Note: the PDK is modified. The flow below ran on IHP SG13G2 with a modified .lib file, in which the cells' delays, pin capacitances and power were randomly rescaled. The results are therefore not those of the original IHP SG13G2. The other PDK files (.lef, .gds, wire RC) are unchanged.

===== config.mk =====
export PLATFORM = ihp-sg13g2
export DESIGN_NAME = mem_access_stage
export DESIGN_NICKNAME = d
export VERILOG_FILES = /design/src/rtl/lca_pkg.sv /design/src/rtl/mem_wb_pipe_reg.sv /design/src/rtl/mem_access_stage.sv
export SDC_FILE = /design/constraint.sdc
export NUM_CORES = 1
export LEC_CHECK = 0
export BUFFER_PORTS_ARGS = -buffer_cell sg13g2_buf_2
export CAP_MARGIN = 20
export CELL_PAD_IN_SITES_DETAIL_PLACEMENT = 2
export CELL_PAD_IN_SITES_GLOBAL_PLACEMENT = 2
export CORE_MARGIN = 25
export CORE_UTILIZATION = 35
export DETAILED_ROUTE_END_ITERATION = 16
export HOLD_SLACK_MARGIN = 0.03
export LIB_FILES = /design/modified/sg13g2_stdcell_typ_1p20V_25C.lib
export PLACE_DENSITY = 0.85
export SLEW_MARGIN = 20
export SYNTH_ARGS = -nofsm -noshare
export SYNTH_HDL_FRONTEND = slang
export SYNTH_SLANG_ARGS = --single-unit

===== constraint.sdc =====
create_clock -name clk -period 2.2 [get_ports clk]
set_input_delay 0.22 -clock clk [delete_from_list [all_inputs] [get_ports clk]]
set_output_delay 0.22 -clock clk [all_outputs]
set_load 0.01 [all_outputs]

===== src/rtl/lca_pkg.sv =====
// Shared LCA pipeline definitions: opcodes, store-data forwarding selects, MEM-stage states.
package lca_pkg;

   localparam logic [3:0] OP_ADD = 4'b0000;
   localparam logic [3:0] OP_ADI = 4'b0001;
   localparam logic [3:0] OP_NDU = 4'b0010;
   localparam logic [3:0] OP_LHI = 4'b0011;
   localparam logic [3:0] OP_LW  = 4'b0100;
   localparam logic [3:0] OP_SW  = 4'b0101;
   localparam logic [3:0] OP_LM  = 4'b0110;
   localparam logic [3:0] OP_SM  = 4'b0111;
   localparam logic [3:0] OP_JAL = 4'b1000;
   localparam logic [3:0] OP_JLR = 4'b1001;
   localparam logic [3:0] OP_BEQ = 4'b1100;

   localparam logic [1:0] F3_REG  = 2'd0;
   localparam logic [1:0] F3_ALU  = 2'd2;
   localparam logic [1:0] F3_LOAD = 2'd3;

   typedef enum logic {
      ST_IDLE   = 1'b0,
      ST_ACCESS = 1'b1
   } mem_state_t;

   // LM/SM reach MEM already split into LW/SW micro-ops, so only these two touch memory.
   function automatic logic is_mem_op(input logic [5:0] op);
      return (op[5:2] == OP_LW) || (op[5:2] == OP_SW);
   endfunction

endpackage


===== src/rtl/mem_wb_pipe_reg.sv =====
// MEM/WB pipeline register: async reset, load enable, and bubble insert that clears only valid.
module mem_wb_pipe_reg #(
   parameter int DW = 16
) (
   input  logic          clk,
   input  logic          reset,
   input  logic          i_load,
   input  logic          i_bubble,
   input  logic          i_valid,
   input  logic [5:0]    i_op,
   input  logic [2:0]    i_regA,
   input  logic [2:0]    i_regC,
   input  logic [DW-1:0] i_alu_out,
   input  logic [DW-1:0] i_load_data,
   input  logic          i_CCR_write,
   output logic          o_valid,
   output logic [5:0]    o_op,
   output logic [2:0]    o_regA,
   output logic [2:0]    o_regC,
   output logic [DW-1:0] o_alu_out,
   output logic [DW-1:0] o_load_data,
   output logic          o_CCR_write
);

   logic          r_valid;
   logic [5:0]    r_op;
   logic [2:0]    r_regA;
   logic [2:0]    r_regC;
   logic [DW-1:0] r_alu_out;
   logic [DW-1:0] r_load_data;
   logic          r_CCR_write;

   always_ff @(posedge clk or posedge reset) begin
      if (reset) begin
         r_valid     <= 1'b0;
         r_op        <= '0;
         r_regA      <= '0;
         r_regC      <= '0;
         r_alu_out   <= '0;
         r_load_data <= '0;
         r_CCR_write <= 1'b0;
      end else if (i_load) begin
         r_valid     <= i_valid;
         r_op        <= i_op;
         r_regA      <= i_regA;
         r_regC      <= i_regC;
         r_alu_out   <= i_alu_out;
         r_load_data <= i_load_data;
         r_CCR_write <= i_CCR_write;
      end else if (i_bubble) begin
         r_valid <= 1'b0;
      end
   end

   assign o_valid     = r_valid;
   assign o_op        = r_op;
   assign o_regA      = r_regA;
   assign o_regC      = r_regC;
   assign o_alu_out   = r_alu_out;
   assign o_load_data = r_load_data;
   assign o_CCR_write = r_CCR_write;

endmodule


===== src/rtl/mem_access_stage.sv =====
// LCA MEM stage: store-data forwarding mux, req/ready data-memory handshake, MEM/WB register.
// Optional access abort after TIMEOUT_CYCLES is enabled with `define MEM_ACCESS_TIMEOUT_EN.
module mem_access_stage #(
   parameter int DW             = 16,
   parameter int TIMEOUT_CYCLES = 255
) (
   input  logic          clk,
   input  logic          reset,
   input  logic          ex_mem_valid,
   input  logic [5:0]    ex_mem_op,
   input  logic [2:0]    ex_mem_regA,
   input  logic [2:0]    ex_mem_regC,
   input  logic [DW-1:0] ex_mem_alu_out,
   input  logic [DW-1:0] ex_mem_regA_data,
   input  logic          ex_mem_CCR_write,
   input  logic [1:0]    F3,
   output logic          dmem_req,
   output logic          dmem_we,
   output logic [DW-1:0] dmem_addr,
   output logic [DW-1:0] dmem_wdata,
   input  logic [DW-1:0] dmem_rdata,
   input  logic          dmem_ready,
   output logic          mem_stall,
   output logic          mem_timeout,
   output logic          mem_wb_valid,
   output logic [5:0]    mem_wb_op,
   output logic [2:0]    mem_wb_regA,
   output logic [2:0]    mem_wb_regC,
   output logic [DW-1:0] mem_wb_alu_out,
   output logic [DW-1:0] mem_wb_load_data,
   output logic          mem_wb_CCR_write,
   output logic          dbg_state
);

   import lca_pkg::*;

   if (TIMEOUT_CYCLES < 1 || TIMEOUT_CYCLES > 255) begin : g_bad_timeout
      $error("TIMEOUT_CYCLES must fit the 8-bit wait counter (1..255)");
   end

   mem_state_t    r_state;
   mem_state_t    w_next_state;
   logic          r_req;
   logic          r_we;
   logic [DW-1:0] r_addr;
   logic [DW-1:0] r_wdata;
   logic          r_timeout;
   logic          w_is_mem;
   logic          w_accept;
   logic          w_retire;
   logic          w_bubble;
   logic          w_timeout;
   logic [DW-1:0] w_store_data;
   logic [DW-1:0] w_load_data;
   logic          w_is_lw;

   assign w_is_mem = ex_mem_valid && is_mem_op(ex_mem_op);
   assign w_is_lw  = (ex_mem_op[5:2] == OP_LW);

   // Encoding 1 is unused by the forwarding unit and falls back to the ID-stage value.
   always_comb begin
      w_store_data = ex_mem_regA_data;
      case (F3)
         F3_ALU:  w_store_data = mem_wb_alu_out;
         F3_LOAD: w_store_data = mem_wb_load_data;
         default: w_store_data = ex_mem_regA_data;
      endcase
   end

`ifdef MEM_ACCESS_TIMEOUT_EN
   logic [7:0] r_wait_cnt;

   always_ff @(posedge clk or posedge reset) begin
      if (reset) begin
         r_wait_cnt <= '0;
      end else if (r_state == ST_IDLE) begin
         r_wait_cnt <= '0;
      end else begin
         r_wait_cnt <= r_wait_cnt + 8'd1;
      end
   end

   // Fires in the TIMEOUT_CYCLES-th ACCESS cycle; a ready in the same cycle takes priority.
   assign w_timeout = (r_state == ST_ACCESS) && !dmem_ready &&
                      (r_wait_cnt == 8'(TIMEOUT_CYCLES - 1));
`else
   assign w_timeout = 1'b0;
`endif

   always_comb begin
      w_next_state = r_state;
      w_accept     = 1'b0;
      w_retire     = 1'b0;
      w_bubble     = 1'b0;
      mem_stall    = 1'b0;
      case (r_state)
         ST_IDLE: begin
            if (w_is_mem) begin
               w_accept     = 1'b1;
               w_bubble     = 1'b1;
               mem_stall    = 1'b1;
               w_next_state = ST_ACCESS;
            end else begin
               w_retire = 1'b1;
            end
         end
         ST_ACCESS: begin
            if (dmem_ready || w_timeout) begin
               w_retire     = 1'b1;
               w_next_state = ST_IDLE;
            end else begin
               w_bubble  = 1'b1;
               mem_stall = 1'b1;
            end
         end
         default: w_next_state = ST_IDLE;
      endcase
   end

   always_comb begin
      w_load_data = '0;
      if (r_state == ST_ACCESS) begin
         if (dmem_ready) begin
            w_load_data = w_is_lw ? dmem_rdata : '0;
         end else if (w_timeout) begin
            w_load_data = '1;
         end
      end
   end

   always_ff @(posedge clk or posedge reset) begin
      if (reset) begin
         r_state   <= ST_IDLE;
         r_req     <= 1'b0;
         r_we      <= 1'b0;
         r_addr    <= '0;
         r_wdata   <= '0;
         r_timeout <= 1'b0;
      end else begin
         r_state   <= w_next_state;
         r_timeout <= w_timeout;
         if (w_accept) begin
            r_req   <= 1'b1;
            r_we    <= (ex_mem_op[5:2] == OP_SW);
            r_addr  <= ex_mem_alu_out;
            r_wdata <= w_store_data;
         end else if (w_retire) begin
            r_req <= 1'b0;
         end
      end
   end

   mem_wb_pipe_reg #(.DW(DW)) u_mem_wb (
      .clk         (clk),
      .reset       (reset),
      .i_load      (w_retire),
      .i_bubble    (w_bubble),
      .i_valid     (ex_mem_valid),
      .i_op        (ex_mem_op),
      .i_regA      (ex_mem_regA),
      .i_regC      (ex_mem_regC),
      .i_alu_out   (ex_mem_alu_out),
      .i_load_data (w_load_data),
      .i_CCR_write (ex_mem_CCR_write),
      .o_valid     (mem_wb_valid),
      .o_op        (mem_wb_op),
      .o_regA      (mem_wb_regA),
      .o_regC      (mem_wb_regC),
      .o_alu_out   (mem_wb_alu_out),
      .o_load_data (mem_wb_load_data),
      .o_CCR_write (mem_wb_CCR_write)
   );

   assign dmem_req    = r_req;
   assign dmem_we     = r_we;
   assign dmem_addr   = r_addr;
   assign dmem_wdata  = r_wdata;
   assign mem_timeout = r_timeout;
   assign dbg_state   = r_state;

endmodule

===== ihp-sg13g2_excerpts/config.mk =====
# Some lines of ihp-sg13g2/config.mk
# A value set with ?= is a default, which the design's own settings replace.
export DONT_USE_CELLS += \
sg13g2_lgcp_1 \
sg13g2_sighold \
sg13g2_slgcp_1 \
sg13g2_dfrbp_2
export IO_PLACER_V ?= Metal2
export IO_PLACER_H ?= Metal3
export CORE_MARGIN ?= 17.5
export PLACE_DENSITY ?= 0.65
export MIN_ROUTING_LAYER    ?= Metal2
export MAX_ROUTING_LAYER    ?= Metal5

===== ihp-sg13g2_excerpts/tech.lef =====
# Some lines of ihp-sg13g2/lef/sg13g2_tech.lef
LAYER Metal1
  TYPE ROUTING ;
  DIRECTION HORIZONTAL ;
  PITCH 0.42 ;
  WIDTH 0.16 ;
END Metal1
LAYER Metal2
  TYPE ROUTING ;
  DIRECTION VERTICAL ;
  PITCH 0.48 ;
  WIDTH 0.20 ;
END Metal2
LAYER Metal3
  TYPE ROUTING ;
  DIRECTION HORIZONTAL ;
  PITCH 0.42 ;
  WIDTH 0.20 ;
END Metal3
LAYER Metal4
  TYPE ROUTING ;
  DIRECTION VERTICAL ;
  PITCH 0.48 ;
  WIDTH 0.20 ;
END Metal4
LAYER Metal5
  TYPE ROUTING ;
  DIRECTION HORIZONTAL ;
  PITCH 0.42 ;
  WIDTH 0.20 ;
END Metal5
# Some lines of ihp-sg13g2/lef/sg13g2_stdcell.lef
SITE CoreSite
  CLASS CORE ;
  SIZE 0.48 BY 3.78 ;
END CoreSite

===== ihp-sg13g2_excerpts/setRC.tcl =====
# Some lines of ihp-sg13g2/setRC.tcl
# Resistance in kohm and capacitance in pF, per um of wire. Final timing uses extracted values instead.
set_layer_rc -layer Metal2 -resistance 2.53519E-03 -capacitance 1.69121E-04
set_layer_rc -layer Metal3 -resistance 1.54329E-03 -capacitance 1.82832E-04
set_layer_rc -layer Metal4 -resistance 6.31424E-04 -capacitance 1.66454E-04
set_layer_rc -layer Metal5 -resistance 6.84051E-04 -capacitance 8.57431E-05
set_wire_rc -signal -resistance 2.07259E-03 -capacitance 1.73072E-04
set_wire_rc -clock -resistance 2.48603E-03 -capacitance 1.44812E-04

===== ihp-sg13g2_excerpts/modified/cells.lib =====
/* Modified .lib (not the original IHP SG13G2 values) */
/* Excerpt of the modified library that the flow read. Cells: for some kinds of gate, the type with
   the most instances after synthesis of run 1. Some cells of the worst setup path after synthesis
   of run 1 are included. Delay tables are given for some arcs of that path, cut to the rows and
   columns near its slews and loads. Further tables are examples, with their first few index points
   only. Everything else is left out. */
/* /design/modified/sg13g2_stdcell_typ_1p20V_25C.lib (modified) */
library (sg13g2_stdcell_typ_1p20V_25C) {
  delay_model : table_lookup;
  capacitive_load_unit (1,pf);
  leakage_power_unit : "1pW";
  time_unit : "1ns";
  voltage_unit : "1V";
  nom_voltage : 1.2;
  power_lut_template (POWER_7x7ds1) {
    variable_1 : input_transition_time;
    variable_2 : total_output_net_capacitance;
  }
  lu_table_template (TIMING_DELAY_7x7ds1) {
    variable_1 : input_net_transition;
    variable_2 : total_output_net_capacitance;
  }
  power_lut_template (passive_POWER_7x1ds1) {
    variable_1 : input_transition_time;
  }
  cell (sg13g2_a21o_1) {
    area : 12.7008;
    cell_leakage_power : 389.408;
    pin (X) {
      direction : "output";
      function : "((A1*A2)+B1)";
      max_capacitance : 0.3;
      timing () {
        related_pin : "A1";
        timing_sense : positive_unate;
        timing_type : combinational;
        cell_rise (TIMING_DELAY_7x7ds1) {
          index_1 ("0.0186, 0.0966, 0.174");
          index_2 ("0.001, 0.0234");
          values ( \
            "0.0823841, 0.154489", \
            "0.118976, 0.191208", \
            "0.144908, 0.218286" \
          );
        }
      }
    }
    pin (A1) {
      direction : "input";
      capacitance : 0.00345133;
    }
    pin (A2) {
      direction : "input";
      capacitance : 0.00356532;
    }
    pin (B1) {
      direction : "input";
      capacitance : 0.00334217;
    }
  }
  cell (sg13g2_and2_1) {
    area : 9.072;
    cell_leakage_power : 283.477;
    pin (X) {
      direction : "output";
      function : "(A*B)";
      max_capacitance : 0.3;
      timing () {
        related_pin : "A";
        timing_sense : positive_unate;
        timing_type : combinational;
        cell_rise (TIMING_DELAY_7x7ds1) {
          index_1 ("0.0186, 0.0966");
          index_2 ("0.001, 0.0234, 0.039");
          values ( \
            "0.0457453, 0.0932066, 0.123362", \
            "0.0679562, 0.116089, 0.146192" \
          );
        }
      }
    }
    pin (A) {
      direction : "input";
      capacitance : 0.00269511;
    }
    pin (B) {
      direction : "input";
      capacitance : 0.00268829;
    }
  }
  cell (sg13g2_buf_1) {
    area : 7.2576;
    cell_leakage_power : 142.309;
    pin (X) {
      direction : "output";
      function : "A";
      max_capacitance : 0.3;
    }
    pin (A) {
      direction : "input";
      capacitance : 0.00251236;
    }
  }
  cell (sg13g2_buf_2) {
    area : 9.072;
    pin (X) {
      direction : "output";
      function : "A";
      max_capacitance : 0.6;
      timing () {
        related_pin : "A";
        timing_sense : positive_unate;
        timing_type : combinational;
        cell_fall (TIMING_DELAY_7x7ds1) {
          index_1 ("0.0186, 0.0966");
          index_2 ("0.001, 0.0468, 0.078");
          values ( \
            "0.0506696, 0.101731, 0.130896", \
            "0.0807828, 0.132924, 0.162159" \
          );
        }
      }
    }
    pin (A) {
      direction : "input";
      capacitance : 0.00290738;
    }
  }
  cell (sg13g2_buf_8) {
    area : 23.5872;
    pin (X) {
      direction : "output";
      function : "A";
      max_capacitance : 2.4;
      timing () {
        related_pin : "A";
        timing_sense : positive_unate;
        timing_type : combinational;
        cell_rise (TIMING_DELAY_7x7ds1) {
          index_1 ("0.0186, 0.0966");
          index_2 ("0.001, 0.1872, 0.312");
          values ( \
            "0.0463724, 0.10683, 0.14324", \
            "0.0777532, 0.139187, 0.175473" \
          );
        }
      }
    }
    pin (A) {
      direction : "input";
      capacitance : 0.00950802;
    }
  }
  cell (sg13g2_dfrbpq_1) {
    area : 48.9888;
    cell_leakage_power : 872.982;
    pin (Q) {
      direction : "output";
      function : "IQ";
      max_capacitance : 0.3;
      timing () {
        related_pin : "CLK";
        timing_sense : non_unate;
        timing_type : rising_edge;
        cell_rise (TIMING_DELAY_7x7ds1) {
          index_1 ("0.0186, 0.0966");
          index_2 ("0.001, 0.0234, 0.039");
          values ( \
            "0.0859716, 0.121856, 0.14568", \
            "0.106636, 0.142836, 0.166724" \
          );
        }
      }
    }
    pin (CLK) {
      direction : "input";
      capacitance : 0.00279738;
      internal_power () {
        rise_power (passive_POWER_7x1ds1) {
          index_1 ("0.0186, 0.0966, 0.174");
          values ( \
            "0.0082851, 0.00799537, 0.00801517" \
          );
        }
      }
    }
    pin (D) {
      direction : "input";
      capacitance : 0.00143382;
    }
    pin (RESET_B) {
      direction : "input";
      capacitance : 0.00513753;
    }
    ff (IQ,IQN) {
      clear : "RESET_B'";
      clocked_on : "CLK";
      next_state : "D";
    }
  }
  cell (sg13g2_inv_1) {
    area : 5.4432;
    cell_leakage_power : 103.955;
    pin (Y) {
      direction : "output";
      function : "!(A)";
      max_capacitance : 0.3;
      timing () {
        related_pin : "A";
        timing_sense : negative_unate;
        timing_type : combinational;
        cell_rise (TIMING_DELAY_7x7ds1) {
          index_1 ("0.0186, 0.0966, 0.174");
          index_2 ("0.001, 0.0234, 0.039");
          values ( \
            "0.0193308, 0.0798031, 0.120449", \
            "0.0374434, 0.119736, 0.162001", \
            "0.0464917, 0.151368, 0.198563" \
          );
        }
      }
    }
    pin (A) {
      direction : "input";
      capacitance : 0.00381371;
    }
  }
  cell (sg13g2_mux2_1) {
    area : 18.144;
    cell_leakage_power : 426.166;
    pin (X) {
      direction : "output";
      function : "(!S*A0)+(S*A1)";
      max_capacitance : 0.3;
      timing () {
        related_pin : "A0";
        timing_sense : positive_unate;
        timing_type : combinational;
        cell_rise (TIMING_DELAY_7x7ds1) {
          index_1 ("0.0186, 0.0966, 0.174");
          index_2 ("0.001, 0.0234");
          values ( \
            "0.0707639, 0.134018", \
            "0.102573, 0.166126", \
            "0.12422, 0.188572" \
          );
        }
      }
      internal_power () {
        related_pin : "S";
        rise_power (POWER_7x7ds1) {
          index_1 ("0.0186, 0.0966");
          index_2 ("0.001, 0.0234, 0.039");
          values ( \
            "0.00889523, 0.00926822, 0.00929517", \
            "0.00880572, 0.0091598, 0.00921703" \
          );
        }
      }
    }
    pin (A0) {
      direction : "input";
      capacitance : 0.00266933;
    }
    pin (A1) {
      direction : "input";
      capacitance : 0.00276923;
    }
    pin (S) {
      direction : "input";
      capacitance : 0.0048483;
    }
  }
  cell (sg13g2_nand2_1) {
    area : 7.2576;
    cell_leakage_power : 117.806;
    pin (Y) {
      direction : "output";
      function : "!(A*B)";
      max_capacitance : 0.3;
    }
    pin (A) {
      direction : "input";
      capacitance : 0.00285707;
    }
    pin (B) {
      direction : "input";
      capacitance : 0.00294834;
    }
  }
  cell (sg13g2_nand2_2) {
    area : 10.8864;
    pin (Y) {
      direction : "output";
      function : "!(A*B)";
      max_capacitance : 0.6;
      timing () {
        related_pin : "A";
        timing_sense : negative_unate;
        timing_type : combinational;
        cell_rise (TIMING_DELAY_7x7ds1) {
          index_1 ("0.0186, 0.0966");
          index_2 ("0.001, 0.0468");
          values ( \
            "0.0114491, 0.0485481", \
            "0.0218243, 0.0724371" \
          );
        }
      }
    }
    pin (A) {
      direction : "input";
      capacitance : 0.0055357;
    }
    pin (B) {
      direction : "input";
      capacitance : 0.005656;
    }
  }
  cell (sg13g2_nand4_1) {
    area : 10.8864;
    pin (Y) {
      direction : "output";
      function : "!(A*B*C*D)";
      max_capacitance : 0.3;
      timing () {
        related_pin : "D";
        timing_sense : negative_unate;
        timing_type : combinational;
        cell_fall (TIMING_DELAY_7x7ds1) {
          index_1 ("0.0186, 0.0966");
          index_2 ("0.001, 0.0234");
          values ( \
            "0.0464555, 0.146098", \
            "0.0609246, 0.162392" \
          );
        }
      }
    }
    pin (A) {
      direction : "input";
      capacitance : 0.00284232;
    }
    pin (B) {
      direction : "input";
      capacitance : 0.00298024;
    }
    pin (C) {
      direction : "input";
      capacitance : 0.00299878;
    }
    pin (D) {
      direction : "input";
      capacitance : 0.00296935;
    }
  }
  cell (sg13g2_nor2_2) {
    area : 10.8864;
    cell_leakage_power : 237.181;
    pin (Y) {
      direction : "output";
      function : "!(A+B)";
      max_capacitance : 0.3;
      timing () {
        related_pin : "A";
        timing_sense : negative_unate;
        timing_type : combinational;
        cell_rise (TIMING_DELAY_7x7ds1) {
          index_1 ("0.0186, 0.0966, 0.174");
          index_2 ("0.001, 0.0234");
          values ( \
            "0.0279702, 0.0754041", \
            "0.044537, 0.0971976", \
            "0.0529592, 0.114118" \
          );
        }
      }
    }
    pin (A) {
      direction : "input";
      capacitance : 0.00551315;
    }
    pin (B) {
      direction : "input";
      capacitance : 0.0053241;
    }
  }
  cell (sg13g2_o21ai_1) {
    area : 9.072;
    cell_leakage_power : 150.702;
    pin (Y) {
      direction : "output";
      function : "!((A1+A2)*B1)";
      max_capacitance : 0.3;
      timing () {
        related_pin : "A1";
        timing_sense : negative_unate;
        timing_type : combinational;
        cell_rise (TIMING_DELAY_7x7ds1) {
          index_1 ("0.0186, 0.0966, 0.174");
          index_2 ("0.001, 0.0234");
          values ( \
            "0.0461206, 0.154303", \
            "0.0657903, 0.176662", \
            "0.07858, 0.195798" \
          );
        }
      }
      internal_power () {
        related_pin : "B1";
        rise_power (POWER_7x7ds1) {
          index_1 ("0.0186, 0.0966");
          index_2 ("0.001, 0.0234");
          values ( \
            "0.00162257, 0.00211461", \
            "0.00147563, 0.00188848" \
          );
        }
      }
    }
    pin (A1) {
      direction : "input";
      capacitance : 0.00445045;
    }
    pin (A2) {
      direction : "input";
      capacitance : 0.00440959;
    }
    pin (B1) {
      direction : "input";
      capacitance : 0.00423671;
    }
  }
  cell (sg13g2_tielo) {
    area : 7.2576;
    cell_leakage_power : 72.8885;
    pin (L_LO) {
      direction : "output";
      function : "0";
    }
  }
}

The following results are with the modified .lib, not the original.
# The excerpt's cells in the synthesized netlist of run 1
[synth_cell_usage] cell="dfrbpq_1" n=81 area_um2=3968.1
[synth_cell_usage] cell="mux2_1" n=43 area_um2=780.2
[synth_cell_usage] cell="o21ai_1" n=35 area_um2=317.5
[synth_cell_usage] cell="nand2_1" n=33 area_um2=239.5
[synth_cell_usage] cell="a21o_1" n=18 area_um2=228.6
[synth_cell_usage] cell="and2_1" n=18 area_um2=163.3
[synth_cell_usage] cell="buf_1" n=11 area_um2=79.8
[synth_cell_usage] cell="buf_8" n=5 area_um2=117.9
[synth_cell_usage] cell="buf_2" n=4 area_um2=36.3
[synth_cell_usage] cell="inv_1" n=3 area_um2=16.3
[synth_cell_usage] cell="nand2_2" n=1 area_um2=10.9
[synth_cell_usage] cell="nand4_1" n=1 area_um2=10.9
[synth_cell_usage] cell="nor2_2" n=1 area_um2=10.9
[synth_cell_usage] cell="tielo" n=1 area_um2=7.3
[synth_cell_usage] cell="types not in the excerpt (7)" n=39 area_um2=368.3
[synth_cell_usage] cell="total" n=294 area_um2=6355.8

# Slew, load and delay along the worst setup path after synthesis of run 1
# No wires, ideal clock.
[synth_launch] path_type="input to output" port_arrival_ns=0.2200
[synth_path_arcs] cell="nor2_2" pins="A -> Y" edge_in_out="fall -> rise" input_transition_ns=0.0000 fanout=3 load_cap_pF=0.0088 arc_delay_ns=0.0402 t_out_ns=0.2602
[synth_path_arcs] cell="nand4_1" pins="D -> Y" edge_in_out="rise -> fall" input_transition_ns=0.0370 fanout=1 load_cap_pF=0.0029 arc_delay_ns=0.0582 t_out_ns=0.3184
[synth_path_arcs] cell="buf_2" pins="A -> X" edge_in_out="fall -> fall" input_transition_ns=0.0407 fanout=7 load_cap_pF=0.0245 arc_delay_ns=0.0855 t_out_ns=0.4039
[synth_path_arcs] cell="nand2_2" pins="A -> Y" edge_in_out="fall -> rise" input_transition_ns=0.0416 fanout=1 load_cap_pF=0.0097 arc_delay_ns=0.0223 t_out_ns=0.4262
[synth_path_arcs] cell="buf_8" pins="A -> X" edge_in_out="rise -> rise" input_transition_ns=0.0244 fanout=9 load_cap_pF=0.0631 arc_delay_ns=0.0689 t_out_ns=0.4951
[synth_path_arcs] cell="buf_8" pins="A -> X" edge_in_out="rise -> rise" input_transition_ns=0.0370 fanout=11 load_cap_pF=0.0440 arc_delay_ns=0.0678 t_out_ns=0.5629
[synth_path_end] arrival_time_ns=0.5629 required_time_ns=1.9800 path_slack_ns=1.4171

The following results are with the modified .lib, not the original.
==> summary.md, run 1 <==
| Metric | Value |
|---|---|
| Worst path cell trace | inv_1 > nand4_1 > nand2_2 > buf_1 > buf_2 |
| Placed insts | 459 |
| Gr ovfl total | 0 |
| Worst hold margin | between 0.07 and 0.08 ns |
| Yosys top cell area share | 0.624 |
| Crit-path max FO | 8 |
| Tot Pwr | 3.26 mW |
| H-tree depth | 4 |
| Tcrit/Tclk final | 0.505 |
| Proportion of layout cells with a drive suffix above 1 | 0.377 |
| Vias in the first global route | 3147 |
| CTS tree | done |
| DRC Markers | 0 |
| GRT Util Overall | 0.0711 |
| Most common cell after layout, fill and taps aside | buf_2 |
| Die ar. | ~0.034 mm^2 |
| Fmax | 900 MHz |
| Largest net degree at the start of global routing | 17 |
| Gpl congestion | between 0.5 and 0.6 |
| Lkg Pwr | 833 nW |
| Mapped Nets | approximately 360 |
| CP top delay family | buffers and inverters |
| Cells after synthesis | just under 300 |
| Max-fanout violation count | 1 |
| TNS Setup | 0 ns |
| Starting density of the core | 0.359 |
| Post-synthesis mux area share | 0.123 |
| Antenna violations before repair | 0 |
| Worst slew margin | 0.918 |
| Slowest-stage cell, CP | buf_1 |
| CTS buffer count | 17 |
| Max Cap Viol | 0 |
| First-pass GRT wire length | 25900 um |
| Synthesis-stage register bit count | 81 |
| Total core area | 0.0177 mm^2 |
| Clock Tree Buf Depth | 2 |
| Failing checks | fanout limit |
| Synthesized area | 0.00636 mm^2 |
| Vert. Die Dim | ~180 um |
| Unique cell type count in the Yosys netlist | 21 |
| Required time of the critical path | 1.98 ns |
| Worst EP arrival | ~0.89 ns |
| Final Max Tran Viols | 0 |
| Min Tclk post-route | 1.11 ns |
| Cell Rows | 35 |
| Iter 0 DRT Violations | between 70 and 80 |
| CP max stage delay | 0.17 ns |
| Syn. warnings | 1 |
| Register area share after synthesis | 0.624 |
| Final setup fails | 0 |
| Post-route ant nets | 0 |
| Hold Vio Cnt, Final | 0 |
| Largest family of logic cells by synthesized area | simple AND/OR/NAND/NOR gates |
| DIE WIDTH | 185 um |
| Clock sink count | 81 |
| Status | complete, but fails checks |
| Io pins | 150 |
| Area Growth Syn to Fin | 30.0% |
| Worst Setup Start Kind | flop |
| Maximum VDD drop | 6.35 mV |
| Worst clock skew | roughly 0.0040 ns |
| Post-DP HPWL | 14900 um |
| Vias per cell | 5.68 |
| # Post-CTS Setup Buffers | 0 |
| Non-filler cells, final | 491 |
| Post_cts resized | 0 |
| # port buffers | approximately 150 |
| Slew @ Worst Pin | 0.205 ns |
| Cell area power density | 395 mW/mm^2 |
| Detailed Routing Iterations Pass 1 | 4 |
| Hold-fix buffers at CTS | 0 |
| Syn avg cell area | 21.6 um^2 |
| Xor/xnor share of the synthesized area | 0 |
| Final core occ | 0.466 |
| Total number of vias | roughly 2800 |
| # nets final | between 500 and 600 |
| N_diodes | 0 |
| Post-synthesis simple-gate area fraction | 0.123 |
| HP Class | input port to flop |
| Most frequent cells in the layout | buf_2, dfrbpq_1, mux2_1 |
| RSZ-0062 raised after global routing | false |
| Critical Path End Type | output port |
| Bufs and invs on worst path | 3 |
| N_taps | 0 |
| Critical path class | flop to output port |
| Synth top area cells | dfrbpq_1, mux2_1, o21ai_1 |
| Clock root buffer | buf_4 |
| Clock latency at the later pin of the worst-skew pair | 0.28 ns |
| WL/cell | 36.5 um |
| Compound-gate portion of the synthesized area | 0.0874 |
| Routed WL | 17900 um |
| Cell taking the most area after synthesis | dfrbpq_1 |
| Clk slew on worst S/H paths | 0.03 ns |
==> registers in the layout, indices dropped and copies added, names as in the netlist <==
register,count
u_mem_wb.o_regA,3
u_mem_wb.o_regC,3
dmem_wdata,16
dmem_we,1
u_mem_wb.o_valid,1
u_mem_wb.o_alu_out,16
dbg_state,1
dmem_addr,16
u_mem_wb.o_CCR_write,1
u_mem_wb.o_op,6
u_mem_wb.o_load_data,16
dmem_req,1
==> cell usage after synthesis <==
cell,number
buf_2,4
buf_1,11
buf_4,1
nand4_1,1
nand3_1,16
a21o_1,18
buf_8,5
o21ai_1,35
mux2_1,43
nand2_2,1
nand2_1,33
tielo,1
and4_1,1
dfrbpq_1,81
and2_1,18
and3_1,1
nor2_2,1
nor2b_1,1
inv_1,3
a21oi_1,1
nand2b_1,18
==> cell type report <==
class | count | area, um^2
Clock buffer | 32 | 528
Fill cell | 1122 | 9450
Inverter | 3 | 16.3
Multi-Input combinational cell | 188 | 2120
Sequential cell | 81 | 3970
Tie cell | 1 | 7.26
Timing Repair Buffer | 186 | 1630
==> routing by layer <==
layer | up-vias | wire length (um) | GRT usage | share of wire
Metal4 | 0 | 183 | 0 | 0.010
Metal2 | 1324 | 10700 | 0.194 | 0.59
Metal1 | 1448 | - | - | -
Metal3 | 16 | 7090 | 0.101 | 0.40
Metal5 | - | 0 | 0 | 0
==> cells by family (layout without fill, tap and decap cells) <==
logic type	after synthesis	in the layout
buffers and inverters	24	221
and+or+nand+nor	91	91
muxes	43	43
DFF	81	81
other	1	1
AOI/OAI and AO/OA	54	54
==> where the power goes <==
group,switching (mW),internal (mW),total [mW]
registers,0.0666,1.64,1.71
clock network,0.423,0.710,1.13
logic,0.211,0.211,0.422
==> path summary, 6_finish.rpt <==
check,slack (ns),from,end,depth (start not counted)
max,1.09,dbg_state,mem_stall,5
min,0.07,ex_mem_valid,u_mem_wb.o_valid,2
max reg2reg,1.25,dbg_state,dmem_addr[4],6
min reg2reg,0.16,dmem_wdata[0],dmem_wdata[0],2
max in group asynchronous,1.45,reset,dmem_addr[2],5
min in group asynchronous,0.22,reset,dmem_wdata[14],2
==> metrics by stage <==
stage / instance area, um^2 / worst slack, ns
after floorplan: 6360 / 0.640
after global placement: 7740 / 1.14
after detailed placement: 7740 / 1.07
after CTS: 8260 / 1.07
after global routing: 8260 / 0.996
final: 8260 / 1.09
Note: power is estimated with default switching activity, not from simulation.
==> inputs of run 2 (changes only) <==
--- a/config.mk
+++ b/config.mk
@@ -10,11 +10,11 @@
 export CELL_PAD_IN_SITES_DETAIL_PLACEMENT = 2
 export CELL_PAD_IN_SITES_GLOBAL_PLACEMENT = 2
 export CORE_MARGIN = 25
-export CORE_UTILIZATION = 35
+export CORE_UTILIZATION = 30
 export DETAILED_ROUTE_END_ITERATION = 16
 export HOLD_SLACK_MARGIN = 0.03
 export LIB_FILES = /design/modified/sg13g2_stdcell_typ_1p20V_25C.lib
-export PLACE_DENSITY = 0.85
+export PLACE_DENSITY = 0.77
 export SLEW_MARGIN = 20
 export SYNTH_ARGS = -nofsm -noshare
 export SYNTH_HDL_FRONTEND = slang
==> constraint.sdc (replaced) <==
create_clock -name clk -period 0.95 [get_ports clk]
set_input_delay 0.095 -clock clk [delete_from_list [all_inputs] [get_ports clk]]
set_output_delay 0.095 -clock clk [all_outputs]
set_load 0.01 [all_outputs]
The following results are with the modified .lib, not the original.
==> run 2 against run 1 <==
Effect of this change:
- the flow still finishes with violations (fanout limit)
- sequential share of layout area decreased by 7.5 points
- first-iteration DRC count increased to 2.6 times the previous value
- clock skew increased by 0.0020 ns
- design area increased by 19%
- combinational power increased to 2.9 times the previous value
- largest power group is now clock
- via count increased by 14%
==> summary.md, run 2 (synthesis results as in run 1) <==
| Metric | Value |
|---|---|
| Final setup fails | 0 |
| Grt Metal4 use | 0.000912 |
| Most used routing layer | Metal2 |
| Non-filler cells, final | 560 |
| # Post-CTS Setup Buffers | 0 |
| Die ar. | 0.0382 mm^2 |
| Clock latency at the later pin of the worst-skew pair | 0.25 ns |
| Post-route ant nets | 0 |
| Worst slew margin | 0.919 |
| PnR worst setup slack | around 0.040 ns |
| Max-fanout violation count | 1 |
| Slew @ Worst Pin | 0.204 ns |
| # port buffers | 148 |
| Global-route Metal3 utilization | 0.0970 |
| Gr ovfl total | 0 |
| Min Tclk post-route | 0.910 ns |
| Critical Path End Type | flop |
| Metal2 usage | 0.210 |
| H-tree depth | 4 |
| Antenna violations before repair | 0 |
| Io pins | 150 |
| Most frequent cells in the layout | buf_2, dfrbpq_1, dlygate4sd3_1 |
| FF-to-FF path depth | 5 |
| GRT Util Overall | 0.0737 |
| Clock Tree Buf Depth | 2 |
| CTS tree | done |
| Worst slack at placement | 0.0947 ns |
| Fillers | ~1300 |
| Worst EP arrival | 1.10 ns |
| Most common cell after layout, fill and taps aside | buf_2 |
| Hold Vio Cnt, Final | 0 |
| Proportion of layout cells with a drive suffix above 1 | 0.348 |
| Required time of the critical path | 1.14 ns |
| Vert. Die Dim | 196 um |
| Clk slew on worst S/H paths | ~0.020 ns |
| Total number of vias | 3172 |
| # nets final | 614 |
| DRC Markers | 0 |
| Maximum VDD drop | 25.5 mV |
| Starting density of the core | 0.305 |
| WL/cell | 37.2 um |
| Vias per cell | 5.66 |
| Post-DP HPWL | ~15000 um |
| R2R setup slack | about 0.14 ns |
| Lkg Pwr | 1000 nW |
| Critical path class | input port to flop |
| Clock root buffer | buf_8 |
| RSZ-0062 raised after global routing | false |
| Failing checks | fanout limit |
| Crit-path max FO | 8 |
| Cell area power density | 958 mW/mm^2 |
| Final core occ | 0.470 |
| Hold path depth | 3 |
| Routed WL | 20800 um |
| Area Growth Syn to Fin | 54.1% |
| Tcrit/Tclk final | 0.958 |
| Design area | 0.00979 mm^2 |
| Total core area | roughly 0.021 mm^2 |
| HP Class | input port to flop |
| First-pass GRT wire length | 30500 um |
| N_taps | 0 |
| Iter 0 DRT Violations | 189 |
| TNS Setup | 0 ns |
| Gpl congestion | around 0.52 |
| CTS buffer count | 17 |
| Vias in the first global route | ~3500 |
| Worst clock skew | 0.00603 ns |
| DP Area | 0.00789 mm^2 |
| Max Cap Viol | 0 |
| Clock sink count | 81 |
| Detailed Routing Iterations Pass 1 | 4 |
| DIE WIDTH | 196 um |
| Largest net degree at the start of global routing | 17 |
| N_diodes | 0 |
| Final Max Tran Viols | 0 |
| Cell Rows | 38 |
| Status | complete, but fails checks |
| Worst Setup Start Kind | input port |
| Placed insts | 466 |
| Fmax | ~1100 MHz |
run 2: changes by cell type in the layout (fill, tap and decap cells not counted):
cell	delta
inv_1	-1
dlygate4sd3_1	+62
buf_1	-1
buf_8	-9
buf_2	+2
buf_16	+16
nand2b_2	+1
nand2b_1	-1
buf_4	-1
inv_2	+1
run 2: layout make-up:
class / count / area (um^2) / area share
flip-flops and latches: 81 / 3970 / 0.405
repair buffers: 255 / 2790 / 0.285
multi-input cells: 188 / 2120 / 0.217
clock buffers: 32 / 885 / 0.0904
inverters: 3 / 18.1 / 0.00185
tie cells: 1 / 7.26 / 0.000741
run 2: through the flow:
step / hold slack [ns] / power [mW]
6_report: 0.0392 / 9.38
5_1_grt: 0.0320 / 9.74
4_1_cts: 0.0302 / 9.42
3_5_place_dp: 0.154 / 5.02
3_3_place_gp: 0.152 / 4.98
2_1_floorplan: 0.151 / 4.38
run 2: worst paths after layout:
check                                    start                       to
worst min register to register  dmem_wdata[12]           dmem_wdata[12]
min in group asynchronous                reset  u_mem_wb.o_load_data[6]
max in group asynchronous                reset  u_mem_wb.o_load_data[3]
worst min-delay path             dmem_rdata[9]  u_mem_wb.o_load_data[9]
worst max register to register       dbg_state            dmem_addr[14]
worst max-delay path              ex_mem_op[4]  u_mem_wb.o_load_data[1]
run 2: repair_timing:
item | CTS | global route
hold buffers | 60 | 2
endpoints found under the hold margin | 76 | 2
endpoints found under the setup margin | 0 | 1
gates resized for setup | 0 | 1
run 2: where the power goes:
part	internal, mW	switching (mW)
logic	0.659	0.548
clock network	2.95	1.25
registers	3.80	0.166
total	7.41	1.97
run 2: routing by layer:
metal / routed length [um] / part of all wire
Metal5: 0 / 0
Metal3: 7680 / 0.37
Metal2: 12700 / 0.61
Metal4: 481 / 0.023
run 2: critical path, stage by stage:
cell and delay [ns]:
dlygate4sd3_1 0.29, buf_2 0.08, nor2b_1 0.08, and4_1 0.18
buf_1 0.19, and2_1 0.10, a21o_1 0.07
==> inputs of run 3 (changes only) <==
--- a/config.mk
+++ b/config.mk
@@ -5,16 +5,16 @@
 export SDC_FILE = /design/constraint.sdc
 export NUM_CORES = 1
 export LEC_CHECK = 0
-export BUFFER_PORTS_ARGS = -buffer_cell sg13g2_buf_2
 export CAP_MARGIN = 20
 export CELL_PAD_IN_SITES_DETAIL_PLACEMENT = 2
 export CELL_PAD_IN_SITES_GLOBAL_PLACEMENT = 2
 export CORE_MARGIN = 25
-export CORE_UTILIZATION = 30
+export CORE_UTILIZATION = 36
 export DETAILED_ROUTE_END_ITERATION = 16
+export DONT_BUFFER_PORTS = 1
 export HOLD_SLACK_MARGIN = 0.03
 export LIB_FILES = /design/modified/sg13g2_stdcell_typ_1p20V_25C.lib
-export PLACE_DENSITY = 0.77
+export PLACE_DENSITY = 0.75
 export SLEW_MARGIN = 20
 export SYNTH_ARGS = -nofsm -noshare
 export SYNTH_HDL_FRONTEND = slang
The following results are with the modified .lib, not the original.
==> run 3 against run 2 <==
Effect of this change:
- critical endpoint is now mem_stall
- largest cell class unchanged
- global-route usage fell by 0.094 points
- maximum frequency rose by 3.1%
- clock power shrank 38%
- first-iteration DRC count fell by 49%
- the run still ends with fanout limit unresolved
==> summary.md, run 3 (synthesis results as in run 1) <==
| Metric | Value |
|---|---|
| Status | complete, but fails checks |
| Failing checks | fanout limit |
| Clock Tree Buf Depth | 2 |
| Most frequent CP cell | buf_8 |
| Antenna violations before repair | 0 |
| Starting density of the core | 0.375 |
| Slew @ Worst Pin | 0.197 ns |
| CTS tree | done |
| Worst slew margin | 0.921 |
| Final Max Tran Viols | 0 |
| Maximum VDD drop | 11.9 mV |
| Proportion of layout cells with a drive suffix above 1 | 0.126 |
| Worst EP arrival | 0.79 ns |
| Most common cell after layout, fill and taps aside | dlygate4sd3_1 |
| DRC Markers | 0 |
| # nets final | roughly 480 |
| Detailed Routing Iterations Pass 1 | 4 |
| Critical path class | flop to output port |
| Clk slew on worst S/H paths | around 0.03 ns |
| Post-DP HPWL | between 10000 and 15000 um |
| Vert. Die Dim | 183 um |
| HP Class | input port to flop |
| Worst path cell trace | inv_2 > nand4_1 > nand2_2 > buf_8 > buf_8 > buf_2 |
| N_diodes | 0 |
| Most frequent cells in the layout | dlygate4sd3_1, dfrbpq_1, mux2_1 |
| First-pass GRT wire length | 25800 um |
| Clock sink count | between 80 and 90 |
| RSZ-0062 raised after global routing | false |
| Bufs and invs on worst path | 4 |
| DIE WIDTH | 183 um |
| TNS Setup | 0 ns |
| Worst clock skew | 0.00529 ns |
| Routed WL | 18100 um |
| Largest net degree at the start of global routing | 33 |
| CP max stage delay | 0.13 ns |
| Clock root buffer | buf_4 |
| Total number of vias | roughly 2600 |
| Io pins | 150 |
| Iter 0 DRT Violations | 97 |
| Worst Setup Start Kind | flop |
| Max-fanout violation count | 1 |
| Tcrit/Tclk final | 0.929 |
| Fmax | roughly 1100 MHz |
| Fillers | around 990 |
| Min Tclk post-route | 0.883 ns |
| Required time of the critical path | 0.85 ns |
| Tot Pwr | 7.45 mW |
| Final setup fails | 0 |
| Clock latency at the later pin of the worst-skew pair | 0.29 ns |
| Crit-path max FO | 8 |
| Cell Rows | 34 |
| Area Growth Syn to Fin | 31.1% |
| Hold Vio Cnt, Final | 0 |
| WL/cell | 42.9 um |
| Die ar. | 0.0334 mm^2 |
| Max Cap Viol | 0 |
| Cell area power density | 894 mW/mm^2 |
| Slowest-stage cell, CP | dfrbpq_1 |
| Gr ovfl total | 0 |
| N_taps | 0 |
| Gpl congestion | roughly 0.55 |
| Post-route ant nets | 0 |
| CTS buffer count | 17 |
| # port buffers | 0 |
| Vias per cell | 6.12 |
| Lkg Pwr | 793 nW |
| CP top delay family | buffers and inverters |
| Total core area | 0.0170 mm^2 |
| H-tree depth | 4 |
| Critical Path End Type | output port |
| GRT Util Overall | 0.0727 |
| Vias in the first global route | 2857 |
==> run 3: cell types whose count changed in the layout (fill, tap and decap cells not counted), sizes merged <==
cell / before / now
buf: 225 / 67
dlygate4sd3: 62 / 81
==> run 3: area by class of cell <==
type / instances / area [um^2] / area share
sequential: 81 / 3970 / 0.476
multi-input combinational: 188 / 2120 / 0.255
inverter: 3 / 20.0 / 0.00239
tie: 1 / 7.26 / 0.000871
clock buffer: 32 / 528 / 0.0634
timing repair buffer: 116 / 1690 / 0.202
==> run 3: metal layers <==
layer	global-route usage	vias to the layer above	part of all wire	wire length, um
Metal5	0	-	0	0
Metal2	0.201	1258	0.60	10900
Metal4	0	0	0.0014	25
Metal3	0.102	6	0.40	7170
Metal1	-	1313	-	-
==> run 3: metrics by stage <==
stage / cells / cell area, um^2 / worst slack (ns) / hold WS, ns / utilization
floorplan: 294 / 6360 / 0.125 / 0.151 / -
global placement: 307 / 6450 / 0.204 / 0.155 / 0.380
detailed placement: 307 / 6450 / 0.171 / 0.158 / 0.380
CTS: 421 / 8330 / 0.00912 / 0.0615 / 0.491
global route: 421 / 8330 / 0.00501 / 0.0536 / 0.491
finish: 421 / 8330 / 0.0673 / 0.0748 / 0.491
==> run 3: tightest hold or removal path, stage by stage <==
cell and delay (ns):
nand4_1 0.03, nand2_2 0.04, buf_8 0.07, mux2_1 0.08
==> run 3: path summary, 6_finish.rpt <==
| check | startpoint | endpoint | slack, ns | depth (start not counted) |
|---|---|---|---|---|
| setup reg to reg | dbg_state | dmem_wdata[11] | 0.11 | 7 |
| hold / removal | ex_mem_valid | u_mem_wb.o_alu_out[1] | 0.07 | 4 |
| setup / recovery | dbg_state | mem_stall | 0.07 | 6 |
| hold reg to reg | dmem_wdata[4] | dmem_wdata[4] | 0.18 | 2 |
| max in group asynchronous | reset | dmem_addr[1] | 0.35 | 4 |
| min in group asynchronous | reset | dmem_we | 0.32 | 2 |
==> run 3: where the power goes <==
part           switching (mW)  total (mW)  internal (mW)
clock                   0.984        2.63           1.64
combinational           0.272       0.720          0.447
sequential              0.305        4.10           3.80
total                    1.56        7.45           5.89
==> run 3: repair_timing <==
action	in CTS	in global routing
setup buffers	0	1
gates resized for setup	3	3
hold buffers	82	0
endpoints found under the hold margin	82	0
endpoints found under the setup margin	1	2
pin swaps	1	1
